<file path="src/rtl/block_mover_if.sv">
// block_mover_if: board/request/piece-position bundle between a game
// controller (master) and block_mover (slave).
// Optional macro HARD_DROP_EN adds the hard_drop request line.
interface block_mover_if;
    localparam int unsigned BOARD_W = 128;
    localparam int unsigned XW      = 3;
    localparam int unsigned YW      = 4;

    logic [BOARD_W-1:0] board;
    logic               move_left;
    logic               move_right;
    logic               drop_tick;
`ifdef HARD_DROP_EN
    logic               hard_drop;
`endif

    logic [XW-1:0]      next_block1_x;
    logic [XW-1:0]      next_block2_x;
    logic [XW-1:0]      next_block3_x;
    logic [XW-1:0]      next_block4_x;
    logic [YW-1:0]      next_block1_y;
    logic [YW-1:0]      next_block2_y;
    logic [YW-1:0]      next_block3_y;
    logic [YW-1:0]      next_block4_y;
    logic               placed;
    logic               game_over;

    // Controller side: owns the board and the requests
    modport master (
        output board, move_left, move_right, drop_tick,
`ifdef HARD_DROP_EN
        output hard_drop,
`endif
        input  next_block1_x, next_block2_x, next_block3_x, next_block4_x,
        input  next_block1_y, next_block2_y, next_block3_y, next_block4_y,
        input  placed, game_over
    );

    // Mover side: consumes requests, owns the piece position
    modport slave (
        input  board, move_left, move_right, drop_tick,
`ifdef HARD_DROP_EN
        input  hard_drop,
`endif
        output next_block1_x, next_block2_x, next_block3_x, next_block4_x,
        output next_block1_y, next_block2_y, next_block3_y, next_block4_y,
        output placed, game_over
    );
endinterface

</file>
<file path="src/rtl/block_mover.sv">
// block_mover: moves a horizontal 4-cell piece over an 8x16 occupancy board,
// handles gravity, locking, respawn and game-over detection.
// Optional macro HARD_DROP_EN adds a hard_drop request and a DROP state that
// falls one row per cycle until blocked.
module block_mover #(
    parameter int unsigned SPAWN_X = 2
) (
    input  logic          CLK,
    input  logic          reset,
    block_mover_if.slave  bus
);
    localparam int unsigned XW    = 3;
    localparam int unsigned YW    = 4;
    localparam int unsigned NCELL = 4;
    localparam logic [XW-1:0] X_MAX = XW'(7);
    localparam logic [YW-1:0] Y_MAX = YW'(15);

    typedef enum logic [2:0] {
        ST_ACTIVE   = 3'd0,
        ST_LOCK     = 3'd1,
        ST_SPAWN    = 3'd2,
        ST_GAMEOVER = 3'd3
`ifdef HARD_DROP_EN
        ,
        ST_DROP     = 3'd4
`endif
    } state_t;

    state_t        state_q, state_d;
    logic [XW-1:0] x_q [NCELL];
    logic [XW-1:0] x_d [NCELL];
    logic [YW-1:0] y_q [NCELL];
    logic [YW-1:0] y_d [NCELL];
    logic          placed_q, placed_d;
    logic          game_over_q, game_over_d;

    // Candidate neighbour coordinates; only used once the bounds check passes
    logic [XW-1:0] x_left  [NCELL];
    logic [XW-1:0] x_right [NCELL];
    logic [YW-1:0] y_down  [NCELL];
    logic [XW-1:0] x_spawn [NCELL];
    logic          left_ok, right_ok, down_ok, spawn_ok;

    // Legality of each move: bounds first, then board occupancy of the target
    always_comb begin
        left_ok  = 1'b1;
        right_ok = 1'b1;
        down_ok  = 1'b1;
        spawn_ok = 1'b1;
        for (int unsigned i = 0; i < NCELL; i++) begin
            x_left[i]  = x_q[i] - XW'(1);
            x_right[i] = x_q[i] + XW'(1);
            y_down[i]  = y_q[i] + YW'(1);
            x_spawn[i] = XW'(SPAWN_X + i);

            if (x_q[i] == '0) begin
                left_ok = 1'b0;
            end else if (bus.board[{y_q[i], x_left[i]}]) begin
                left_ok = 1'b0;
            end

            if (x_q[i] == X_MAX) begin
                right_ok = 1'b0;
            end else if (bus.board[{y_q[i], x_right[i]}]) begin
                right_ok = 1'b0;
            end

            if (y_q[i] == Y_MAX) begin
                down_ok = 1'b0;
            end else if (bus.board[{y_down[i], x_q[i]}]) begin
                down_ok = 1'b0;
            end

            if (bus.board[{YW'(0), x_spawn[i]}]) begin
                spawn_ok = 1'b0;
            end
        end
    end

    // Next state, next piece position, placed/game_over flags
    always_comb begin
        state_d     = state_q;
        x_d         = x_q;
        y_d         = y_q;
        game_over_d = game_over_q;

        case (state_q)
            ST_ACTIVE: begin
`ifdef HARD_DROP_EN
                if (bus.hard_drop) begin
                    if (down_ok) begin
                        y_d     = y_down;
                        state_d = ST_DROP;
                    end else begin
                        state_d = ST_LOCK;
                    end
                end else
`endif
                if (bus.drop_tick) begin
                    if (down_ok) begin
                        y_d = y_down;
                    end else begin
                        state_d = ST_LOCK;
                    end
                end else if (bus.move_left && !bus.move_right) begin
                    if (left_ok) begin
                        x_d = x_left;
                    end
                end else if (bus.move_right && !bus.move_left) begin
                    if (right_ok) begin
                        x_d = x_right;
                    end
                end
            end

            ST_LOCK: begin
                state_d = ST_SPAWN;
            end

            ST_SPAWN: begin
                if (spawn_ok) begin
                    x_d     = x_spawn;
                    for (int unsigned i = 0; i < NCELL; i++) begin
                        y_d[i] = '0;
                    end
                    state_d = ST_ACTIVE;
                end else begin
                    game_over_d = 1'b1;
                    state_d     = ST_GAMEOVER;
                end
            end

            ST_GAMEOVER: begin
                state_d = ST_GAMEOVER;
            end

`ifdef HARD_DROP_EN
            ST_DROP: begin
                if (down_ok) begin
                    y_d = y_down;
                end else begin
                    state_d = ST_LOCK;
                end
            end
`endif

            default: begin
                state_d = ST_ACTIVE;
            end
        endcase

        // placed is low for exactly the cycle spent in LOCK
        placed_d = (state_d != ST_LOCK);
    end

    // State and output registers; reset returns the piece to spawn at once
    always_ff @(posedge CLK or posedge reset) begin
        if (reset) begin
            state_q     <= ST_ACTIVE;
            placed_q    <= 1'b1;
            game_over_q <= 1'b0;
            for (int unsigned i = 0; i < NCELL; i++) begin
                x_q[i] <= XW'(SPAWN_X + i);
                y_q[i] <= '0;
            end
        end else begin
            state_q     <= state_d;
            placed_q    <= placed_d;
            game_over_q <= game_over_d;
            x_q         <= x_d;
            y_q         <= y_d;
        end
    end

    // Drive the bus from the registered position and flags
    assign bus.next_block1_x = x_q[0];
    assign bus.next_block2_x = x_q[1];
    assign bus.next_block3_x = x_q[2];
    assign bus.next_block4_x = x_q[3];
    assign bus.next_block1_y = y_q[0];
    assign bus.next_block2_y = y_q[1];
    assign bus.next_block3_y = y_q[2];
    assign bus.next_block4_y = y_q[3];
    assign bus.placed        = placed_q;
    assign bus.game_over     = game_over_q;

endmodule

</file>
<file path="src/flat_wrapper.sv">
// flat-port wrapper written by rule: the top's interface ports become plain ports
module block_mover_flat 
#(
    parameter int unsigned SPAWN_X = 2
)
  (CLK, reset, bus_board, bus_move_left, bus_move_right, bus_drop_tick, bus_next_block1_x, bus_next_block2_x, bus_next_block3_x, bus_next_block4_x, bus_next_block1_y, bus_next_block2_y, bus_next_block3_y, bus_next_block4_y, bus_placed, bus_game_over);
  block_mover_if bus_i ();
  input  logic CLK;
  input  logic reset;
  input wire logic [$bits(bus_i.board)-1:0] bus_board;
  input wire logic [$bits(bus_i.move_left)-1:0] bus_move_left;
  input wire logic [$bits(bus_i.move_right)-1:0] bus_move_right;
  input wire logic [$bits(bus_i.drop_tick)-1:0] bus_drop_tick;
  output wire logic [$bits(bus_i.next_block1_x)-1:0] bus_next_block1_x;
  output wire logic [$bits(bus_i.next_block2_x)-1:0] bus_next_block2_x;
  output wire logic [$bits(bus_i.next_block3_x)-1:0] bus_next_block3_x;
  output wire logic [$bits(bus_i.next_block4_x)-1:0] bus_next_block4_x;
  output wire logic [$bits(bus_i.next_block1_y)-1:0] bus_next_block1_y;
  output wire logic [$bits(bus_i.next_block2_y)-1:0] bus_next_block2_y;
  output wire logic [$bits(bus_i.next_block3_y)-1:0] bus_next_block3_y;
  output wire logic [$bits(bus_i.next_block4_y)-1:0] bus_next_block4_y;
  output wire logic [$bits(bus_i.placed)-1:0] bus_placed;
  output wire logic [$bits(bus_i.game_over)-1:0] bus_game_over;
  assign bus_i.board = bus_board;
  assign bus_i.move_left = bus_move_left;
  assign bus_i.move_right = bus_move_right;
  assign bus_i.drop_tick = bus_drop_tick;
  assign bus_next_block1_x = bus_i.next_block1_x;
  assign bus_next_block2_x = bus_i.next_block2_x;
  assign bus_next_block3_x = bus_i.next_block3_x;
  assign bus_next_block4_x = bus_i.next_block4_x;
  assign bus_next_block1_y = bus_i.next_block1_y;
  assign bus_next_block2_y = bus_i.next_block2_y;
  assign bus_next_block3_y = bus_i.next_block3_y;
  assign bus_next_block4_y = bus_i.next_block4_y;
  assign bus_placed = bus_i.placed;
  assign bus_game_over = bus_i.game_over;
  block_mover #(.SPAWN_X(SPAWN_X)) u_core (.CLK(CLK), .reset(reset), .bus(bus_i));
endmodule
</file>
<file path="config.mk">
export PLATFORM = asap7
export DESIGN_NAME = block_mover_flat
export DESIGN_NICKNAME = d
export VERILOG_FILES = /design/src/rtl/block_mover_if.sv /design/src/rtl/block_mover.sv /design/src/flat_wrapper.sv
export SDC_FILE = /design/constraint.sdc
export NUM_CORES = 1
export LEC_CHECK = 0
export ABC_AREA = 1
export BUFFER_PORTS_ARGS = -buffer_cell BUFx2_ASAP7_75t_R
export CORE_MARGIN = 1
export CORE_UTILIZATION = 35
export CORNER = WC
export CTS_CLUSTER_DIAMETER = 25
export CTS_CLUSTER_SIZE = 28
export DETAILED_ROUTE_END_ITERATION = 10
export GPL_TIMING_DRIVEN = 0
export SLEW_MARGIN = 15
export SYNTH_ARGS = -nofsm -noshare
export SYNTH_HDL_FRONTEND = slang
export SYNTH_SLANG_ARGS = --single-unit
</file>
<file path="constraint.sdc">
# times in ps, capacitances in fF
create_clock -name CLK -period 600 [get_ports CLK]
set_clock_uncertainty 20 [all_clocks]
set_input_delay 120 -clock CLK [delete_from_list [all_inputs] [get_ports CLK]]
set_output_delay 120 -clock CLK [all_outputs]
set_load 0.5 [all_outputs]
</file>
Yosys cells after proc, flatten, opt, wreduce, memory -nomap -nowiden:

Index checks and enable logic that the tools add are counted.
Widths: inputs -> output; s select.

* $lt $le $gt $ge: 12
* multiplexer cells: 67
* bitwise operators: 1
* equality and inequality tests: 19
* add/subtract/negate cells: 12
* reductions and logical operators: 13

Operator list (number)
* $lt 7x8->1 const B: 12
* $bmux 1 s7: 12
* $mux 12: 6
* $mux 16: 3
* $mux 1: 40
* $pmux 16 s2: 1
* $pmux 12 s2: 1
* $add 4x1->4 const B: 4
* $eq 4x4->1 const B: 4
* $logic_not 3->1: 5
* $add 3x1->3 const B: 4
* $eq 3x3->1 const B: 4
* $pmux 3 s4: 1
* $sub 3x1->3 const B: 4
* $ne 3x1->1 const B: 3
* $eq 3x2->1 const B: 2
* $mux 3: 2
* $reduce_and 6->1: 1
* $ne 2x1->1 const B: 2
* $ne 2x2->1 const B: 2
* $reduce_and 4->1: 1
* $eq 3x1->1 const B: 1
* $ne 3x2->1 const B: 1
* $logic_and 1x1->1: 2
* other kinds (5): 6

* register bits: 33
* word-level logic and storage cells: 135
* bits of input ports: 133

Depth between registers and ports, before layout:

* depth in word-level cells: 16
* gate-level depth with buffers: 19
* gate-level depth less buffers: 16

Least setup slack after synthesis:

Ideal clock, no wire load.

* kind: register to register
* from: register u_core.x_q, in the netlist u_core.bus.next_block1_x[0]
* to: register u_core.x_q, in the netlist u_core.bus.next_block3_x[2]
* stages on the path, launching flop included: 17
* slack: -65.5 ps
* library setup time: 35.0 ps
* required time: 545.0 ps
* arrival time: 610.5 ps
* buffers on the path: 2
* path through: DFFASRHQNx1 -> NAND2x1 -> XOR2x2 -> INVx2 -> BUFx6f -> AND3x1 -> OAI21x1 -> NAND2x1 -> NOR2x1 -> NAND2x1 -> NAND2x1 -> NAND3x1 -> OAI21x1 -> OAI21x1 -> BUFx12f -> NAND2x2 -> NAND2x2

* longest elaborated chain between the ends: 13
* elaborated cells between the ends (all ways): 27

RTL lines
* start: declaration: RTL line block_mover.sv:30 `logic [XW-1:0] x_q [NCELL];`
* start signal: indexed assignment: RTL line block_mover.sv:163 `x_q[i] <= XW'(SPAWN_X + i);`
* $sub 3x1->3 or $add 3x1->3 (tied branches): RTL line block_mover.sv:51, block_mover.sv:52
* $bmux 1 s7, on equally long branches: RTL line block_mover.sv:58, block_mover.sv:64
* $mux 1, on equally long branches (2 in series): RTL line block_mover.sv:58, block_mover.sv:64
* $mux 1, on equally long branches: RTL line block_mover.sv:56, block_mover.sv:62
* $mux 1, on equally long branches: RTL line block_mover.sv:58, block_mover.sv:64
* $mux 1, on equally long branches: RTL line block_mover.sv:56, block_mover.sv:62
* $mux 1, on equally long branches: RTL line block_mover.sv:58, block_mover.sv:64
* $mux 1, on equally long branches: RTL line block_mover.sv:56, block_mover.sv:62
* $mux 1, on equally long branches: RTL line block_mover.sv:58, block_mover.sv:64
* $mux 1, on equally long branches: RTL line block_mover.sv:56, block_mover.sv:62
* $ne 3x2->1 (no line) or $ne 3x1->1 (tied branches)
* $reduce_and 6->1 (no line) (*)

Every way passes the cells marked *; elsewhere a longest branch is shown, timed or not. The select of a mux whose other input is x is not followed.
A chain may end at the register's enable or synchronous reset.

Worst setup path after layout:

* from: register u_core.x_q, in the netlist u_core.bus.next_block3_x[0]
* to: register u_core.x_q, in the netlist u_core.bus.next_block2_x[0]

* longest elaborated chain between the ends: 9
* elaborated cells between the ends (all ways): 19

RTL lines (RTL line)
* $sub 3x1->3 or $add 3x1->3 (tied branches): block_mover.sv:51, block_mover.sv:52
* $bmux 1 s7, on equally long branches: block_mover.sv:58, block_mover.sv:64
* $mux 1, on equally long branches (2 in series): block_mover.sv:58, block_mover.sv:64
* $mux 1, on equally long branches: block_mover.sv:56, block_mover.sv:62
* $mux 1, on equally long branches: block_mover.sv:58, block_mover.sv:64
* $mux 1, on equally long branches: block_mover.sv:56, block_mover.sv:62
* $ne 3x2->1 (no line) or $ne 3x1->1 (tied branches)
* $reduce_and 6->1 (no line) (*)

Marked as above.

==> reports/qor.yml <==
status: "complete, but fails checks"
violations: "setup timing"
clk_pin_slew_ps: 22
dp_hpwl_um: 12400
finalHoldViolations: 0
post-place-ws_ps: -206
slowest_stage: "DFFASRHQNx1"
startpoint_type: "flip-flop"
die_x_um: 31.5
yosysWarnings: 1
critPathRequiredTime_ps: 620
grt_max_degree: 17
ys_types: 40
core_area_sq_um: 868
io_pins: 163
grt_pass1_vias: 27600
avgSynthCellArea_sq_um: 0.100
whs_ps: 37.1
reg2reg_to: "u_core.bus.next_block2_x[0]$_DFFE_PP1P_"
timing.final.crit_share_pct: 127
r2r_slack_ps: -160
synth-async-reset-ratio_pct: 100
ys_ff_latch: 32
syn_area_sq_um: 305
htreeDepth: 2
dieArea_sq_um: 994
fin_ws_ps: -160
fp.dieH_um: 31.5
cpPeakStageDelay_ps: 93
first_pass_iters: 7
p_leak_uw: 3.92
layout-drive-gt1-share_pct: 33.5
path_max_fanout: 10
r2r_start: "u_core.bus.next_block3_x[0]$_DFFE_PP0P_"
drc_errors: 0
cp_common_cell: "AOI21x1"
netlist_instances: 3039
start_util_pct: 35.2
gp_congestion: 0.809
cp-end-kind: "flip-flop"
ir_drop_mv: 5.00
rr_worst_depth: 16
antennaDiodeCount: 0
yosysTopAreaCell: "OAI21x1"
hold_class: "primary input to asynchronous set/reset pin"
fmax_mhz: 1320
ant_nets: 0
tightest_slew_ps: 267
grt_use_total_pct: 19.1
finalCriticalPeriod_ps: 760
cts.sinks: 32
arrival_ps: 781
cts_tree: "built"
rsz0062_at_grt: "yes"
synth.top_cells.by_area: "OAI21x1 21%, AO21x1 12%, NOR2x1 11%, AOI21x1 8.3%, AND2x2 7.7%"
m3_length_um: 6870
fp-row-count: 109
clock_latency_ps: 68
crit_path_cell_trace: "BUFx6f, BUFx3, BUFx4f, AND2x2, OAI21x1, AOI21x1, OAI21x1, NAND2x1, AOI211x1, OAI22x1, NOR3x1, AOI21x1, AOI21x1, BUFx6f, NAND2x2, NAND2x2"
portBuffers: 157
routed_wl_um: 16400
vias_per_cell: 9.42
finalPower_uw: 4610
root_buffer: "BUFx8"
areaGrowthSynthToFinish_pct: 13.6
synth_top_cell_area_share_pct: 20.7
setup_viol: 30
grt_pass1_wl_um: 21400
grt_overflow_total: 0
hold_buffers: 0
cts_buffer_depth: 2
yosysSeqAreaShare_pct: 3.98
slew_headroom_pct: 16.7
wl_per_cell_um: 4.58
wl_m4_um: 3420
placed_cell_area_sq_um: 328
criticalPathCategory: "flip-flop to flip-flop"
cts_buffers: 5
fin_area_sq_um: 347
fin_nets: 3447
m2Wirelength_um: 4380
powerDensity_mw_per_mm2: 13300
num_vias: 33800
maxCapViolCount: 0
drv_slew: 0
drtIter0Drc: 648
synthFlopType: "DFFASRHQNx1"
==> power breakdown <==
part	internal (uW)	leakage (uW)	switching, uW
Clock	28.2	0.0222	18.4
Combinational	1860	3.83	2620
Sequential	73.6	0.0712	13.6
Total	1960	3.92	2650
==> critical path, delay by kind of cell, from the launching register on <==
family | cells | cell delay, ps
compound gates | 7 | 251
simple gates | 5 | 165
flops | 1 | 93
buf+inv | 4 | 186
==> stage by stage <==
stage | cells | TNS [ps] | utilization [%]
final | 3587 | -3608 | 39.9
after global routing | 3587 | -3703 | 39.9
after detailed placement | 3502 | -5210 | 37.8
after floorplan | 3070 | -938 | -
after global placement | 3500 | -5272 | 37.8
after CTS | 3569 | -3198 | 39.5
==> layout make-up <==
class,count,area [sq um]
Clock inverter,1,0.0875
Timing Repair Buffer,237,19.0
Sequential cell,32,12.1
Clock buffer,6,1.08
Fill cell,4774,521
Buffer,256,33.9
Inverter,217,10.4
Multi-Input combinational cell,2533,261
Tap cell,273,7.96
Tie cell,32,1.40
==> cells by family after synthesis <==
logic type | Yosys count | synth area share [%]
buf+inv | 473 | 11.1
other cells | 1 | 0.0143
flops | 32 | 3.98
simple gates | 1047 | 32.1
compound gates | 1461 | 51.6
xor+xnor | 25 | 1.32
==> how the worst max path moves through the flow <==
stage / end / slack (ps) / depth (start not counted) / start
after floorplan: u_core.bus.next_block2_x[2]$_DFFE_PP0P_ / -55 / 17 / u_core.bus.next_block1_x[0]$_DFFE_PP0P_
after global placement: u_core.bus.next_block2_x[0]$_DFFE_PP1P_ / -209 / 16 / u_core.bus.next_block2_x[2]$_DFFE_PP0P_
after detailed placement: u_core.bus.next_block2_x[0]$_DFFE_PP1P_ / -206 / 16 / u_core.bus.next_block2_x[2]$_DFFE_PP0P_
after CTS: u_core.bus.next_block2_x[0]$_DFFE_PP1P_ / -139 / 17 / u_core.bus.next_block3_x[0]$_DFFE_PP0P_
after global routing: u_core.bus.next_block2_x[1]$_DFFE_PP1P_ / -159 / 18 / u_core.bus.next_block4_x[0]$_DFFE_PP1P_
final: u_core.bus.next_block2_x[0]$_DFFE_PP1P_ / -160 / 16 / u_core.bus.next_block3_x[0]$_DFFE_PP0P_
==> timing repair <==
action,in CTS,in global routing
gates resized for setup,210,55
endpoints found under the setup margin,30,30
pin swaps,49,39
setup buffers,52,19
gates cloned,8,0
==> per-layer routing <==
layer  part of all wire, %  GRT usage [%]
M2                      27           35.9
M3                      42           34.7
M4                      21           13.3
M5                     8.9           9.49
M6                     1.5           1.37
M7                    0.36          0.439
==> cells in the final DEF (no fill, tap or decap), types with 47 or more instances in the layout <==
cell type,n
AOI21x1,218
INVx1,183
AND2x2,267
OA21x2,214
BUFx6f,69
NAND2x1,230
AND3x1,50
AO21x1,408
NOR2x1,366
BUFx3,67
BUFx12f,47
BUFx2,271
OAI21x1,542
==> synth_stat cells (all sizes together), types with 2 or more instances <==
| cell type | count |
|---|---|
| OAI21 | 542 |
| AO21 | 410 |
| NOR2 | 380 |
| NAND2 | 274 |
| AND2 | 267 |
| BUF | 256 |
| AOI21 | 218 |
| INV | 217 |
| OA21 | 214 |
| AND3 | 50 |
| AO22 | 46 |
| NAND3 | 37 |
| DFFASRHQN | 32 |
| XOR2 | 21 |
| NOR3 | 18 |
| AOI22 | 13 |
| OR3 | 11 |
| OR2 | 7 |
| AOI211 | 5 |
| OAI22 | 5 |
| XNOR2 | 4 |
| AOI221 | 3 |
| AND4 | 2 |
| OA22 | 2 |
==> registers in the layout, indices dropped and copies added, names as in the netlist <==
name	count
u_core.bus.next_block1_y	4
u_core.bus.next_block2_y	4
u_core.bus.next_block3_y	4
u_core.bus.next_block4_y	4
u_core.bus.next_block1_x	3
u_core.bus.next_block2_x	3
u_core.bus.next_block3_x	3
u_core.bus.next_block4_x	3
u_core.state_q	2
u_core.bus.game_over	1
u_core.bus.placed	1
No activity file was read; power rests on OpenSTA's default activity.
